## src/rtl/sump_pkg.sv

```systemverilog
// Shared SUMP definitions: decoder state encoding and protocol opcodes.
package sump_pkg;

  typedef enum logic [0:0] {
    ST_IDLE    = 1'b0,
    ST_COLLECT = 1'b1
  } dec_state_t;

  localparam logic [7:0] OP_RESET      = 8'h00;
  localparam logic [7:0] OP_RUN        = 8'h01;
  localparam logic [7:0] OP_ID         = 8'h02;
  localparam logic [7:0] OP_META       = 8'h04;
  localparam logic [7:0] OP_DIVIDER    = 8'h80;
  localparam logic [7:0] OP_READ_DELAY = 8'h81;
  localparam logic [7:0] OP_FLAGS      = 8'h82;
  localparam logic [7:0] OP_TRIG_MASK  = 8'hC0;
  localparam logic [7:0] OP_TRIG_VALUE = 8'hC1;

  localparam int LONG_CMD_BIT = 7;

  // Long commands carry four argument bytes after the opcode.
  function automatic logic is_long_cmd(input logic [7:0] op);
    return op[LONG_CMD_BIT];
  endfunction

endpackage

```

## src/rtl/sump_cmd_decoder_if.sv

```systemverilog
// Byte stream from the UART receiver in, assembled command to the controller out.
interface sump_cmd_decoder_if;
  logic [7:0]  rx_data;
  logic        rx_valid;
  logic        rx_frame_err;
  logic [7:0]  opcode;
  logic [31:0] command;
  logic        cmd_recv_rx;
  logic        cmd_abort;
  logic        busy;

  modport master (
    output rx_data, rx_valid, rx_frame_err,
    input  opcode, command, cmd_recv_rx, cmd_abort, busy
  );

  modport slave (
    input  rx_data, rx_valid, rx_frame_err,
    output opcode, command, cmd_recv_rx, cmd_abort, busy
  );
endinterface

```

## src/rtl/sump_byte_timer.sv

```systemverilog
// Loadable saturating idle counter; expired is high while the count sits at LIMIT-1.
module sump_byte_timer #(
  parameter int LIMIT = 1000000,
  parameter int WIDTH = (LIMIT > 0) ? $clog2(LIMIT + 1) : 1
) (
  input  logic clock,
  input  logic ext_reset_n,
  input  logic clear,
  input  logic enable,
  output logic expired
);

  localparam logic [WIDTH-1:0] LIMIT_M1 = WIDTH'((LIMIT == 0) ? 0 : LIMIT - 1);

  logic [WIDTH-1:0] timer;

  always_ff @(posedge clock or negedge ext_reset_n) begin
    if (!ext_reset_n) begin
      timer <= '0;
    end else if (clear) begin
      timer <= '0;
    end else if (enable && (timer != {WIDTH{1'b1}})) begin
      timer <= timer + 1'b1;
    end
  end

  // A limit of zero turns the timeout off entirely.
  generate
    if (LIMIT == 0) begin : g_no_limit
      assign expired = 1'b0;
    end else begin : g_limit
      assign expired = (timer == LIMIT_M1);
    end
  endgenerate

endmodule

```

## src/rtl/sump_cmd_decoder.sv

```systemverilog
// Assembles short (1-byte) and long (opcode + 4 LSB-first bytes) SUMP commands.
module sump_cmd_decoder
  import sump_pkg::*;
#(
  parameter int TIMEOUT_CYCLES = 1000000,
  parameter int TIMER_WIDTH    = (TIMEOUT_CYCLES > 0) ? $clog2(TIMEOUT_CYCLES + 1) : 1
) (
  input logic clock,
  input logic ext_reset_n,
  sump_cmd_decoder_if.slave bus
);

  dec_state_t  state;
  logic [7:0]  op_w;
  logic [31:0] arg_w;
  logic [1:0]  byte_cnt;
  logic [7:0]  opcode_reg;
  logic [31:0] command_reg;
  logic        cmd_recv_reg;
  logic        cmd_abort_reg;
  logic        busy_reg;
  logic        timer_expired;

  // Any received byte restarts the gap timer, so a byte on the expiry cycle wins.
  sump_byte_timer #(
    .LIMIT (TIMEOUT_CYCLES),
    .WIDTH (TIMER_WIDTH)
  ) u_timer (
    .clock       (clock),
    .ext_reset_n (ext_reset_n),
    .clear       (bus.rx_valid),
    .enable      (state == ST_COLLECT),
    .expired     (timer_expired)
  );

  always_ff @(posedge clock or negedge ext_reset_n) begin
    if (!ext_reset_n) begin
      state         <= ST_IDLE;
      op_w          <= '0;
      arg_w         <= '0;
      byte_cnt      <= '0;
      opcode_reg    <= '0;
      command_reg   <= '0;
      cmd_recv_reg  <= 1'b0;
      cmd_abort_reg <= 1'b0;
      busy_reg      <= 1'b0;
    end else begin
      cmd_recv_reg  <= 1'b0;
      cmd_abort_reg <= 1'b0;
      case (state)
        ST_IDLE: begin
          if (bus.rx_valid && !bus.rx_frame_err) begin
            if (is_long_cmd(bus.rx_data)) begin
              op_w     <= bus.rx_data;
              arg_w    <= '0;
              byte_cnt <= '0;
              busy_reg <= 1'b1;
              state    <= ST_COLLECT;
            end else begin
              opcode_reg   <= bus.rx_data;
              command_reg  <= '0;
              cmd_recv_reg <= 1'b1;
            end
          end
        end
        ST_COLLECT: begin
          if (bus.rx_valid) begin
            if (bus.rx_frame_err) begin
              cmd_abort_reg <= 1'b1;
              busy_reg      <= 1'b0;
              state         <= ST_IDLE;
            end else if (byte_cnt == 2'd3) begin
              opcode_reg   <= op_w;
              command_reg  <= {bus.rx_data, arg_w[23:0]};
              cmd_recv_reg <= 1'b1;
              busy_reg     <= 1'b0;
              state        <= ST_IDLE;
            end else begin
              arg_w[8*byte_cnt +: 8] <= bus.rx_data;
              byte_cnt               <= byte_cnt + 2'd1;
            end
          end else if (timer_expired) begin
            cmd_abort_reg <= 1'b1;
            busy_reg      <= 1'b0;
            state         <= ST_IDLE;
          end
        end
        default: state <= ST_IDLE;
      endcase
    end
  end

  assign bus.opcode      = opcode_reg;
  assign bus.command     = command_reg;
  assign bus.cmd_recv_rx = cmd_recv_reg;
  assign bus.cmd_abort   = cmd_abort_reg;
  assign bus.busy        = busy_reg;

endmodule

```

## src/flat_wrapper.sv

```systemverilog
// flat-port wrapper written by rule: the top's interface ports become plain ports
module sump_cmd_decoder_flat import sump_pkg::*;
#(
  parameter int TIMEOUT_CYCLES = 1000000,
  parameter int TIMER_WIDTH    = (TIMEOUT_CYCLES > 0) ? $clog2(TIMEOUT_CYCLES + 1) : 1
)
  (clock, ext_reset_n, bus_rx_data, bus_rx_valid, bus_rx_frame_err, bus_opcode, bus_command, bus_cmd_recv_rx, bus_cmd_abort, bus_busy);
  sump_cmd_decoder_if bus_i ();
  input logic clock;
  input logic ext_reset_n;
  input wire logic [$bits(bus_i.rx_data)-1:0] bus_rx_data;
  input wire logic [$bits(bus_i.rx_valid)-1:0] bus_rx_valid;
  input wire logic [$bits(bus_i.rx_frame_err)-1:0] bus_rx_frame_err;
  output wire logic [$bits(bus_i.opcode)-1:0] bus_opcode;
  output wire logic [$bits(bus_i.command)-1:0] bus_command;
  output wire logic [$bits(bus_i.cmd_recv_rx)-1:0] bus_cmd_recv_rx;
  output wire logic [$bits(bus_i.cmd_abort)-1:0] bus_cmd_abort;
  output wire logic [$bits(bus_i.busy)-1:0] bus_busy;
  assign bus_i.rx_data = bus_rx_data;
  assign bus_i.rx_valid = bus_rx_valid;
  assign bus_i.rx_frame_err = bus_rx_frame_err;
  assign bus_opcode = bus_i.opcode;
  assign bus_command = bus_i.command;
  assign bus_cmd_recv_rx = bus_i.cmd_recv_rx;
  assign bus_cmd_abort = bus_i.cmd_abort;
  assign bus_busy = bus_i.busy;
  sump_cmd_decoder #(.TIMEOUT_CYCLES(TIMEOUT_CYCLES), .TIMER_WIDTH(TIMER_WIDTH)) u_core (.clock(clock), .ext_reset_n(ext_reset_n), .bus(bus_i));
endmodule
```

## config.mk

```make
export PLATFORM = ihp-sg13g2
export DESIGN_NAME = sump_cmd_decoder_flat
export DESIGN_NICKNAME = d
export VERILOG_FILES = /design/src/rtl/sump_pkg.sv /design/src/rtl/sump_cmd_decoder_if.sv /design/src/rtl/sump_byte_timer.sv /design/src/rtl/sump_cmd_decoder.sv /design/src/flat_wrapper.sv
export SDC_FILE = /design/constraint.sdc
export NUM_CORES = 1
export LEC_CHECK = 0
export ABC_CLOCK_PERIOD_IN_PS = 1200
export BUFFER_PORTS_ARGS = -buffer_cell sg13g2_buf_2
export CORE_ASPECT_RATIO = 0.8
export CORE_MARGIN = 24
export CORE_UTILIZATION = 52
export CTS_CLUSTER_SIZE = 4
export DETAILED_ROUTE_END_ITERATION = 12
export PLACE_DENSITY = 0.87
export SYNTH_ARGS = -nofsm -noshare
export SYNTH_HDL_FRONTEND = slang
export SYNTH_SLANG_ARGS = --single-unit
```

## constraint.sdc

```tcl
create_clock -name clock -period 1.2 [get_ports clock]
set_clock_uncertainty 0.05 [all_clocks]
set_input_delay 0.24 -clock clock [delete_from_list [all_inputs] [get_ports clock]]
set_output_delay 0.24 -clock clock [all_outputs]
set_load 0.02 [all_outputs]
```

==> results of run 1 <==
[worst min-delay path, cell delays in order]
cell and delay (ns):
buf_2 0.10, nand3_1 0.06, o21ai_1 0.05
[cell families after synthesis]
family / count (synthesis) / share of synthesized area
AND/OR/NAND/NOR: 139 / 0.157
AO/OA/AOI/OAI: 92 / 0.115
flip-flops: 98 / 0.613
buffers and inverters: 68 / 0.0595
XOR/XNOR: 16 / 0.0296
multiplexers: 11 / 0.0255
[worst paths after layout]
path                                             to  depth (start not counted)
hold / removal                     u_core.arg_w[21]                          3
setup reg to reg           u_core.u_timer.timer[12]                          7
hold reg to reg                      u_core.op_w[7]                          1
setup / recovery           u_core.u_timer.timer[12]                          7
max in group asynchronous    u_core.bus.command[20]                          3
min in group asynchronous    u_core.bus.command[31]                          1
[cell usage after synthesis, drive strengths merged]
cell / number
nor2b: 6
mux2: 11
xnor2: 10
a21o: 1
nor2: 30
a22oi: 37
a21oi: 15
nor4: 6
o21ai: 39
nand2b: 4
nand2: 36
and4: 1
and2: 12
or2: 3
nand4: 12
nor3: 7
and3: 2
buf: 23
dfrbpq: 98
inv: 45
xor2: 6
nand3: 20
[stage by stage]
| stage | worst slack (ns) | instances |
|---|---|---|
| 2_1_floorplan | 0.000367 | 424 |
| 3_3_place_gp | 0.00982 | 535 |
| 3_5_place_dp | -0.0628 | 535 |
| 4_1_cts | -0.0103 | 570 |
| 5_1_grt | -0.127 | 576 |
| 6_report | -0.0258 | 576 |
[metal layers]
metal   routed length [µm]  track usage  vias to the layer above  share of wire
Metal1                   -            -                     1815              -
Metal2                7650        0.183                     1695           0.49
Metal5                   0            0                        -              0
Metal3                6790        0.112                      173           0.44
Metal4                1110      0.00331                        0          0.072
[what timing repair did]
action / 4_1_cts / 5_1_grt
setup endpoints to repair: 25 / 34
pin swaps: 8 / 12
resized for setup: 7 / 24
setup buffers: 4 / 8
[cell type report]
class	instances	area, µm²
clock buffer	17	392
multi-input combinational	258	2660
inverter	45	245
fill	647	4980
sequential	98	4820
timing repair buffer	144	1310
clock inverter	14	76.2
[power by group]
group | internal, µW | total (µW) | switching (µW)
combinational | 351 | 838 | 487
sequential | 4900 | 5050 | 152
clock | 1040 | 1850 | 808
==> results.rst, run 1 <==
.. list-table::
   :header-rows: 1

   * - Metric
     - Value
   * - Outcome
     - finished with violations
   * - Failing checks
     - fanout limit, setup timing
   * - Number of global-route vias before repair
     - 3643
   * - Number of well taps
     - 0
   * - Number of clock buffers inserted by TritonCTS
     - 17
   * - Critical R2R Launch
     - u_core.u_timer.timer[7]
   * - Critical path start-end classification
     - flip-flop to flip-flop
   * - Required time at the worst-slack endpoint
     - 1.37 ns
   * - First-pass GRT wire length
     - 23800 µm
   * - Yosys reg bits
     - approximately 100
   * - Post-synthesis instance area
     - 0.00784 mm²
   * - Net count, final
     - 576
   * - Minimum clock period after layout
     - 1.23 ns
   * - Initial core utilization
     - 0.541
   * - Gr usage total
     - 0.0723
   * - Deepest level of the CTS H-tree
     - 4
   * - Antenna cells
     - 0
   * - TritonCTS clock tree
     - done
   * - CTS hold repair buffers
     - 0
   * - Number of different library cells in the post-synthesis netlist
     - 27
   * - Clock root buffer
     - buf_4
   * - Worst hold path class
     - input pin to flip-flop
   * - Final cell area excluding filler cells
     - roughly 0.0095 mm²
   * - Worst reg-to-reg setup slack
     - -0.03 ns
   * - Vias per inst
     - 6.39
   * - Critical Path End Type
     - flip-flop
   * - Max-fanout violation count
     - 1
   * - Worst-case vdd ir drop
     - about 9 mV
   * - Maximum number of pins on one net before global-route repair
     - 17
   * - Overall die area
     - a little under 0.03 mm²
   * - Number of cell rows
     - 28
   * - Post-detailed-placement cell area
     - 0.00881 mm²
   * - Post-synthesis net count
     - 436
   * - Number of antenna violations at the first check in global routing
     - 0
   * - Mean routed wirelength per cell
     - about 27 µm
   * - Width of the die
     - 185 µm
   * - Cell breakdown of the critical path
     - nand3_1, nor4_2, buf_1, nand4_1, buf_1, o21ai_1, nor2_1
   * - Final worst-path setup slack
     - -0.0258 ns
   * - Number of buffers inserted by port buffering
     - 54
   * - Synthesis warning total
     - 1
   * - Post-synthesis to final-layout area growth
     - 21.2%
   * - Share of the core filled with cells in the final layout
     - 0.656
   * - Source-to-sink clock delay at the later pin of the worst-skew pair
     - 0.34 ns
   * - Largest delay contributor family on the critical path
     - simple AND/OR/NAND/NOR gates
   * - Grt total ovfl
     - 0
   * - Sum of buffers and inverters on the critical path
     - 2
   * - Share of the clock period used by the worst path after layout
     - 1.02
   * - Mean area per synthesized cell
     - ~18 µm²
   * - Vertical die dimension
     - around 160 µm
   * - PnR Total Power
     - 7740 µW
   * - Post-synthesis cell count
     - 424
   * - Power per cell area
     - 815 mW/mm²
   * - DR DRC count
     - 0
   * - Detailed-routing iteration count for the pre-antenna-repair pass
     - 4
   * - Share of layout cells above drive strength 1
     - 0.233
   * - Core Area
     - 0.0145 mm²
   * - Commonest cells after routing, fill and taps aside
     - dfrbpq_1 (90), buf_2 (81), inv_1 (59)
   * - Final HPWL from detailed placement
     - 11500 µm
   * - Number of failing hold endpoints at the final stage
     - 0
   * - Unrepaired setup endpoints after global routing
     - yes
   * - Routed wire length
     - 15600 µm
   * - Slew Viols, Final
     - 0
   * - Most common library cell in the layout ignoring fill and taps
     - dfrbpq_1
   * - Max transition margin
     - 0.901
   * - Hold WS
     - 0.0917 ns
   * - # clock sinks
     - just under 100
   * - Hold path start
     - bus_rx_data[5]
   * - Number of maximum-capacitance violations
     - 0
   * - Clock transition at path regs
     - approximately 0.040 ns
   * - Transition time at the pin with the least slew margin
     - 0.248 ns
   * - Setup Total Neg Slack
     - -0.0636 ns
   * - 1st-iter DRT viols
     - 321
   * - Cell accounting for the most synthesized area
     - dfrbpq_1
   * - Number of top-level pins
     - 55
   * - Proportion of netlist area held by the largest area contributor
     - 0.613
   * - Post-route antenna net violation count
     - 0
   * - Most numerous cell on the critical path
     - buf_1
   * - Data arrival time at the worst-slack endpoint
     - 1.39 ns
   * - Top area cells in the synthesized netlist
     - dfrbpq_1 (61%), a22oi_1 (5.1%), o21ai_1 (4.5%), nand2_1 (3.3%), inv_1 (3.1%)
   * - Global placement routability congestion
     - 0.519
   * - Worst path max stage delay
     - 0.21 ns
   * - Maximum achievable frequency
     - 0.816 GHz
   * - Maximum buffer depth of the clock tree
     - 2
   * - Sequential cell area fraction in the yosys report
     - 0.613
   * - Cell with the largest stage delay on the worst path
     - nor4_2
   * - Flip-flop count of the largest register, all copies and words added
     - 32
   * - Critical Path Source
     - u_core.u_timer.timer[7]
   * - Number of failing setup endpoints in the final timing report
     - 4
   * - Number of vias in the routed layout
     - 3683
   * - Sort of element at the start of the critical path
     - flip-flop
   * - Largest driver fanout on the critical path
     - 4
   * - Static leakage
     - roughly 0.38 µW
Note: power is estimated with default switching activity, not from simulation.
==> run 2: changes to the inputs <==
--- a/config.mk
+++ b/config.mk
@@ -9,10 +9,12 @@
 export BUFFER_PORTS_ARGS = -buffer_cell sg13g2_buf_2
 export CORE_ASPECT_RATIO = 0.8
 export CORE_MARGIN = 24
-export CORE_UTILIZATION = 52
+export CORE_UTILIZATION = 53
+export CTS_BUF_LIST = sg13g2_buf_8
 export CTS_CLUSTER_SIZE = 4
 export DETAILED_ROUTE_END_ITERATION = 12
-export PLACE_DENSITY = 0.87
+export PLACE_DENSITY = 0.88
+export SLEW_MARGIN = 20
 export SYNTH_ARGS = -nofsm -noshare
 export SYNTH_HDL_FRONTEND = slang
 export SYNTH_SLANG_ARGS = --single-unit
==> run 2 against run 1 <==
- the flow still finishes with violations (fanout limit, setup timing)
- critical endpoint is now u_core.u_timer.timer[13]
- first-iteration DRC count decreased by 18%
- final area about the same
- setup slack got worse by 0.055 ns
- clock power rose by 3%
- final cell count up 0.69%
- total power up 1.3%
- flip-flop and latch count did not move
- combinational power rose by 4.2%
- wire length grew 6.0%
- count of clock-buffer cells in the layout unchanged
- die area shrank 1.4%
==> results.rst, run 2 (synthesized netlist as in run 1, its figures left out) <==
.. list-table::
   :header-rows: 1

   * - Metric
     - Value
   * - Final cell area excluding filler cells
     - 0.00949 mm² (was 0.00950 mm²)
   * - Clock power frac
     - 0.243 (was 0.239)
   * - Commonest cells after routing, fill and taps aside
     - dfrbpq_1 (91), buf_2 (82), inv_1 (59) (was dfrbpq_1 (90), buf_2 (81), inv_1 (59))
   * - Routing usage on Metal2
     - 0.197 (was 0.183)
   * - Global placement routability congestion
     - 0.516 (was 0.519)
   * - Maximum number of pins on one net before global-route repair
     - 17 (unchanged)
   * - Final HPWL from detailed placement
     - 11800 µm (was 11500 µm)
   * - Number of buffers inserted by port buffering
     - 54 (unchanged)
   * - Overall die area
     - 0.0288 mm² (was 0.0292 mm²)
   * - Sort of element at the start of the critical path
     - flip-flop (unchanged)
   * - Post-synthesis to final-layout area growth
     - 21.1% (was 21.2%)
   * - Data arrival time at the worst-slack endpoint
     - 1.34 ns (was 1.39 ns)
   * - Source-to-sink clock delay at the later pin of the worst-skew pair
     - 0.23 ns (was 0.34 ns)
   * - Critical path start-end classification
     - flip-flop to flip-flop (unchanged)
   * - Slew Viols, Final
     - 0 (unchanged)
   * - Outcome
     - finished with violations (unchanged)
   * - Number of global-route vias before repair
     - 3723 (was 3643)
   * - Mean routed wirelength per cell
     - 28.4 µm (was 27.0 µm)
   * - Maximum buffer depth of the clock tree
     - 2 (unchanged)
   * - Detailed-routing iteration count for the pre-antenna-repair pass
     - 4 (unchanged)
   * - Grt total ovfl
     - 0 (unchanged)
   * - Net count, final
     - 580 (was 576)
   * - Max-fanout violation count
     - 1 (unchanged)
   * - Number of cell rows
     - 28 (unchanged)
   * - Largest driver fanout on the critical path
     - 3 (was 4)
   * - Power per cell area
     - 826 mW/mm² (was 815 mW/mm²)
   * - Worst path max stage delay
     - 0.21 ns (about the same)
   * - Number of well taps
     - 0 (unchanged)
   * - Net Sw Frac
     - 0.192 (was 0.187)
   * - Flip-flop count of the largest register, all copies and words added
     - 32 (unchanged)
   * - Clock root buffer
     - buf_8 (was buf_4)
   * - Cell with the largest stage delay on the worst path
     - nor4_2 (unchanged)
   * - Initial core utilization
     - 0.545 (was 0.541)
   * - Static leakage
     - 0.373 µW (was 0.381 µW)
   * - Share of the core filled with cells in the final layout
     - 0.660 (was 0.656)
   * - Number of cells after detailed placement
     - 531 (was 535)
   * - Antenna cells
     - 0 (unchanged)
   * - Unrepaired setup endpoints after global routing
     - yes (unchanged)
   * - Most common library cell in the layout ignoring fill and taps
     - dfrbpq_1 (unchanged)
   * - Switching pwr
     - 1510 µW (was 1450 µW)
   * - Routed wire length
     - 16500 µm (was 15600 µm)
   * - Worst-case vdd ir drop
     - 10.0 mV (was 8.98 mV)
   * - Vias per inst
     - 6.40 (was 6.39)
   * - Critical Path End Type
     - flip-flop (unchanged)
   * - DR DRC count
     - 0 (unchanged)
   * - Most Crowded Layer GR
     - Metal2 (unchanged)
   * - Worst hold path class
     - input pin to flip-flop (unchanged)
   * - First-pass GRT wire length
     - 24800 µm (was 23800 µm)
   * - Setup slack after placement
     - -0.0609 ns (was -0.0628 ns)
   * - Non-filler cells in the finished layout
     - 580 (was 576)
   * - Vertical die dimension
     - 157 µm (was 158 µm)
   * - Share of layout cells above drive strength 1
     - 0.221 (was 0.233)
   * - Required time at the worst-slack endpoint
     - 1.26 ns (was 1.37 ns)
   * - Largest delay contributor family on the critical path
     - simple AND/OR/NAND/NOR gates (unchanged)
   * - Transition time at the pin with the least slew margin
     - 0.292 ns (was 0.248 ns)
   * - Core Area
     - 0.0144 mm² (was 0.0145 mm²)
   * - Setup Total Neg Slack
     - -0.406 ns (was -0.0636 ns)
   * - Fraction of Metal3 tracks used by global routing
     - 0.113 (was 0.112)
   * - Final worst-path setup slack
     - -0.0803 ns (was -0.0258 ns)
   * - TritonCTS clock tree
     - done (unchanged)
   * - Total of fill cells in the finished design
     - 653 (was 647)
   * - Share of the clock period used by the worst path after layout
     - 1.07 (was 1.02)
   * - Max transition margin
     - 0.883 (was 0.901)
   * - Gr usage total
     - 0.0760 (was 0.0723)
   * - Share of total power in sequential cells
     - 0.646 (was 0.653)
   * - Deepest level of the CTS H-tree
     - 4 (unchanged)
   * - Number of failing hold endpoints at the final stage
     - 0 (unchanged)
   * - Number of failing setup endpoints in the final timing report
     - 10 (was 4)
   * - Number of vias in the routed layout
     - 3714 (was 3683)
   * - Cell breakdown of the critical path
     - nand4_1, nor4_2, buf_1, buf_1, nand4_1, xor2_1, nor2_1 (was nand3_1, nor4_2, buf_1, nand4_1, buf_1, o21ai_1, nor2_1)
   * - Failing checks
     - fanout limit, setup timing (unchanged)
   * - 1st-iter DRT viols
     - 263 (was 321)
   * - Minimum clock period after layout
     - 1.28 ns (was 1.23 ns)
   * - Post-detailed-placement cell area
     - 0.00878 mm² (was 0.00881 mm²)
   * - Number of clock buffers inserted by TritonCTS
     - 17 (unchanged)
   * - Number of top-level pins
     - 55 (unchanged)
   * - Clock transition at path regs
     - 0.03 ns (was 0.04 ns)
   * - Maximum achievable frequency
     - 0.781 GHz (was 0.816 GHz)
   * - Width of the die
     - 184 µm (was 185 µm)
   * - Comb pwr share
     - 0.111 (was 0.108)
   * - # clock sinks
     - 98 (unchanged)
   * - Metal4 track demand over resource
     - 0.00619 (was 0.00331)
   * - Power Internal
     - 6330 µW (was 6290 µW)
   * - Sum of buffers and inverters on the critical path
     - 2 (unchanged)
   * - Post-route antenna net violation count
     - 0 (unchanged)
   * - Number of antenna violations at the first check in global routing
     - 0 (unchanged)
   * - Number of maximum-capacitance violations
     - 0 (unchanged)
==> run 2: changes by cell type in the layout (fill, tap and decap cells not counted), moves of 2 or more <==
cell | before | now
a21oi_1 | 11 | 13
a21oi_2 | 4 | 2
buf_1 | 54 | 57
nor3_1 | 3 | 5
nor3_2 | 4 | 2
nor4_1 | 0 | 2
nor4_2 | 6 | 4
==> run 2: final timing paths <==
kind                       slack [ns]  cells past startpoint                       end                    start
hold reg to reg                  0.24                      2      u_core.bus.opcode[2]     u_core.bus.opcode[2]
setup / recovery                -0.08                      7  u_core.u_timer.timer[13]  u_core.u_timer.timer[1]
max in group asynchronous        0.49                      3           u_core.arg_w[2]              ext_reset_n
min in group asynchronous        0.22                      1      u_core.bus.opcode[0]              ext_reset_n
hold / removal                   0.20                      3          u_core.arg_w[18]           bus_rx_data[2]
setup reg to reg                -0.08                      7  u_core.u_timer.timer[13]  u_core.u_timer.timer[1]
==> run 2: final cells by class <==
class	instances	area (µm²)	area share
Multi-Input combinational cell	258	2610	0.275
Inverter	45	245	0.0258
Timing Repair Buffer	148	1340	0.141
Sequential cell	98	4810	0.507
Clock inverter	14	76.2	0.00803
Clock buffer	17	401	0.0423
==> run 2: what timing repair did <==
item                       in CTS  in global routing
pin swaps                       4                 12
hold buffers                    0                  0
setup endpoints to repair      23                 48
setup buffers                   2                 18
resized for setup               9                 17
==> run 2: through the flow <==
step	hold slack [ns]	total power [µW]
floorplan	0.212	5530
global placement	0.226	5870
detailed placement	0.233	5930
CTS	0.183	7830
global route	0.186	8100
finish	0.196	7840
==> run 2: metal layers <==
metal	wire, µm	vias up
Metal5	23	-
Metal4	1120	2
Metal3	6820	155
Metal2	8510	1724
Metal1	-	1833
==> run 2: power by group through the flow <==
stage / Clock [µW] / Sequential, µW / Combinational (µW)
after floorplan: 0 / 5140 / 390
after global placement: 0 / 5090 / 787
after detailed placement: 0 / 5100 / 835
after CTS: 1920 / 5060 / 846
after global routing: 2050 / 5100 / 957
final: 1900 / 5070 / 873
==> run 2: worst min-delay path, cell delays in order <==
cell and delay, ns:
buf_2 0.10, nand3_1 0.06, o21ai_1 0.04
==> run 3: changes to the inputs <==
--- a/config.mk
+++ b/config.mk
@@ -9,11 +9,11 @@
 export BUFFER_PORTS_ARGS = -buffer_cell sg13g2_buf_2
 export CORE_ASPECT_RATIO = 0.8
 export CORE_MARGIN = 24
-export CORE_UTILIZATION = 53
+export CORE_UTILIZATION = 43
 export CTS_BUF_LIST = sg13g2_buf_8
 export CTS_CLUSTER_SIZE = 4
 export DETAILED_ROUTE_END_ITERATION = 12
-export PLACE_DENSITY = 0.88
+export PLACE_DENSITY = 0.75
 export SLEW_MARGIN = 20
 export SYNTH_ARGS = -nofsm -noshare
 export SYNTH_HDL_FRONTEND = slang
==> run 3 against run 2 <==
- the run still ends with fanout limit, setup timing unresolved
- die area is 16% higher
- largest cell class unchanged
- clock power hardly changed
- final area is 1.1% higher
- via count is 5.3% lower
- critical path depth is 1 higher
- register-to-register slack better by 0.03 ns
==> results.rst, run 3 (synthesized netlist as in run 1, its figures left out) <==
.. list-table::
   :header-rows: 1

   * - Metric
     - Value
   * - Outcome
     - finished with violations (unchanged)
   * - Failing checks
     - fanout limit, setup timing (unchanged)
   * - Most numerous cell on the critical path
     - buf_2
   * - Commonest cells after routing, fill and taps aside
     - dfrbpq_1 (94), buf_2 (82), inv_1 (59) (was dfrbpq_1 (91), buf_2 (82), inv_1 (59))
   * - DR DRC count
     - 0 (unchanged)
   * - Final HPWL from detailed placement
     - 11200 µm (was 11800 µm)
   * - Share of the core filled with cells in the final layout
     - 0.543 (was 0.660)
   * - Data arrival time at the worst-slack endpoint
     - 1.31 ns (was 1.34 ns)
   * - Critical R2R Launch
     - u_core.u_timer.timer[3] (was u_core.u_timer.timer[1])
   * - Detailed-routing iteration count for the pre-antenna-repair pass
     - 4 (unchanged)
   * - Hold WS
     - 0.194 ns (was 0.196 ns)
   * - Mean routed wirelength per cell
     - 25.8 µm (was 28.4 µm)
   * - Routed wire length
     - 15100 µm (was 16500 µm)
   * - Grt total ovfl
     - 0 (unchanged)
   * - Number of maximum-capacitance violations
     - 0 (unchanged)
   * - Number of global-route vias before repair
     - 3607 (was 3723)
   * - Max transition margin
     - 0.926 (was 0.883)
   * - Number of well taps
     - 0 (unchanged)
   * - Post-route antenna net violation count
     - 0 (unchanged)
   * - Setup slack after placement
     - -0.0944 ns (was -0.0609 ns)
   * - Maximum buffer depth of the clock tree
     - 2 (unchanged)
   * - Critical path start-end classification
     - flip-flop to flip-flop (unchanged)
   * - Gr usage total
     - 0.0607 (was 0.0760)
   * - PnR Total Power
     - 7780 µW (was 7840 µW)
   * - Number of buffers inserted by port buffering
     - 54 (unchanged)
   * - Most common library cell in the layout ignoring fill and taps
     - dfrbpq_1 (unchanged)
   * - Deepest level of the CTS H-tree
     - 4 (unchanged)
   * - Cell with the largest stage delay on the worst path
     - dfrbpq_1 (was nor4_2)
   * - Worst hold path class
     - input pin to flip-flop (unchanged)
   * - Share of the clock period used by the worst path after layout
     - 1.04 (was 1.07)
   * - Global placement routability congestion
     - 0.519 (was 0.516)
   * - TritonCTS clock tree
     - done (unchanged)
   * - Slew Viols, Final
     - 0 (unchanged)
   * - Number of vias in the routed layout
     - 3518 (was 3714)
   * - Core Area
     - 0.0177 mm² (was 0.0144 mm²)
   * - Sort of element at the start of the critical path
     - flip-flop (unchanged)
   * - Worst reg-to-reg setup slack
     - -0.05 ns (was -0.08 ns)
   * - Vias per inst
     - 6.02 (was 6.40)
   * - Number of antenna violations at the first check in global routing
     - 0 (unchanged)
   * - Overall die area
     - 0.0336 mm² (was 0.0288 mm²)
   * - Share of layout cells above drive strength 1
     - 0.235 (was 0.221)
   * - Critical Path End Type
     - flip-flop (unchanged)
   * - Final worst-path setup slack
     - -0.0490 ns (was -0.0803 ns)
   * - Largest driver fanout on the critical path
     - 3 (unchanged)
   * - Vertical die dimension
     - 169 µm (was 157 µm)
   * - Minimum clock period after layout
     - 1.25 ns (was 1.28 ns)
   * - Cell breakdown of the critical path
     - nand4_1, buf_2, nor4_2, buf_2, buf_2, nand4_1, xor2_1, nor2_1 (was nand4_1, nor4_2, buf_1, buf_1, nand4_1, xor2_1, nor2_1)
   * - Power per cell area
     - 811 mW/mm² (was 826 mW/mm²)
   * - Max-fanout violation count
     - 1 (unchanged)
   * - Number of cell rows
     - 31 (was 28)
   * - Static leakage
     - 0.563 µW (was 0.373 µW)
   * - Number of top-level pins
     - 55 (unchanged)
   * - # clock sinks
     - 98 (unchanged)
   * - Stages on worst setup path
     - 8 (was 7)
   * - Source-to-sink clock delay at the later pin of the worst-skew pair
     - 0.23 ns (about the same)
   * - Capture instance of the worst register-to-register path
     - u_core.u_timer.timer[14] (was u_core.u_timer.timer[13])
   * - Antenna cells
     - 0 (unchanged)
   * - Crit path to
     - u_core.u_timer.timer[14] (was u_core.u_timer.timer[13])
   * - First-pass GRT wire length
     - 23400 µm (was 24800 µm)
   * - Required time at the worst-slack endpoint
     - 1.26 ns (about the same)
   * - Setup Total Neg Slack
     - -0.143 ns (was -0.406 ns)
   * - Largest delay contributor family on the critical path
     - simple AND/OR/NAND/NOR gates (unchanged)
   * - Maximum achievable frequency
     - 0.801 GHz (was 0.781 GHz)
   * - Net count, final
     - 584 (was 580)
   * - Number of failing setup endpoints in the final timing report
     - 4 (was 10)
   * - Maximum number of pins on one net before global-route repair
     - 17 (unchanged)
   * - Worst-case vdd ir drop
     - 11.4 mV (was 10.0 mV)
   * - Transition time at the pin with the least slew margin
     - 0.185 ns (was 0.292 ns)
   * - Width of the die
     - 199 µm (was 184 µm)
   * - 1st-iter DRT viols
     - 178 (was 263)
   * - Post-synthesis to final-layout area growth
     - 22.4% (was 21.1%)
   * - Number of failing hold endpoints at the final stage
     - 0 (unchanged)
   * - Sum of buffers and inverters on the critical path
     - 3 (was 2)
   * - Flip-flop count of the largest register, all copies and words added
     - 32 (unchanged)
   * - Unrepaired setup endpoints after global routing
     - yes (unchanged)
   * - Critical Path Source
     - u_core.u_timer.timer[3] (was u_core.u_timer.timer[1])
   * - Clock transition at path regs
     - 0.04 ns (was 0.03 ns)
   * - Number of clock buffers inserted by TritonCTS
     - 17 (unchanged)
   * - Worst path max stage delay
     - 0.18 ns (was 0.21 ns)
   * - Clock root buffer
     - buf_8 (unchanged)
   * - Initial core utilization
     - 0.444 (was 0.545)
   * - Worst Reg-to-Reg Cells
     - 8 (was 7)
==> run 3: cell count changes in the layout (fill, tap and decap cells not counted), moves of 3 or more <==
| cell | delta |
|---|---|
| a21oi_1 | -3 |
| nor3_1 | -4 |
| nor2_2 | +3 |
| nor2_1 | -3 |
| dfrbpq_1 | +3 |
| a21oi_2 | +3 |
| nor3_2 | +4 |
| buf_4 | +5 |
| dfrbpq_2 | -3 |
==> run 3: area by class of cell <==
cell class	count	area, µm²
clock buffers	17	401
clock inverters	14	76.2
fillers	945	8070
inverters	45	245
multi-input cells	258	2660
flip-flops and latches	98	4810
repair buffers	152	1410
==> run 3: how the worst min path moves through the flow <==
stage / start / end / slack, ns / cells past startpoint
3_5_place_dp: u_core.op_w[7] / u_core.op_w[7] / 0.23 / 1
4_1_cts: bus_rx_data[5] / u_core.arg_w[13] / 0.19 / 3
2_1_floorplan: u_core.u_timer.timer[19] / u_core.u_timer.timer[19] / 0.21 / 2
5_1_grt: bus_rx_data[6] / u_core.arg_w[14] / 0.19 / 3
3_3_place_gp: u_core.bus.opcode[2] / u_core.bus.opcode[2] / 0.23 / 2
6_report: bus_rx_data[0] / u_core.arg_w[8] / 0.19 / 3
==> run 3: worst register-to-register path, stage delays in order, from the launching register on <==
cell,delay [ns]
dfrbpq_1,0.18
nand4_1,0.13
buf_2,0.11
nor4_2,0.11
buf_2,0.14
buf_2,0.09
nand4_1,0.13
xor2_1,0.13
nor2_1,0.06
==> run 3: through the flow <==
step / area [µm²] / cells
floorplan: 7840 / 424
global placement: 8890 / 539
detailed placement: 8890 / 539
CTS: 9430 / 572
global route: 9590 / 584
finish: 9590 / 584
==> run 3: what timing repair did <==
action | in CTS | in global routing
hold buffers | 0 | 0
pin swaps | 8 | 13
endpoints found under the hold margin | 0 | 0
setup buffers | 2 | 14
gates resized for setup | 11 | 17
endpoints found under the setup margin | 28 | 67
==> run 3: layer usage <==
layer | vias to the layer above | track usage | part of all wire | wire length (µm)
Metal1 | 1832 | - | - | -
Metal2 | 1621 | 0.148 | 0.53 | 8010
Metal3 | 65 | 0.0989 | 0.45 | 6740
Metal4 | 0 | 0.000529 | 0.021 | 317
Metal5 | - | 0 | 0 | 0
==> run 3: report_power, final <==
group	internal, µW	switching, µW
Combinational	360	473
Sequential	4900	154
Clock	1070	821
Total	6330	1450
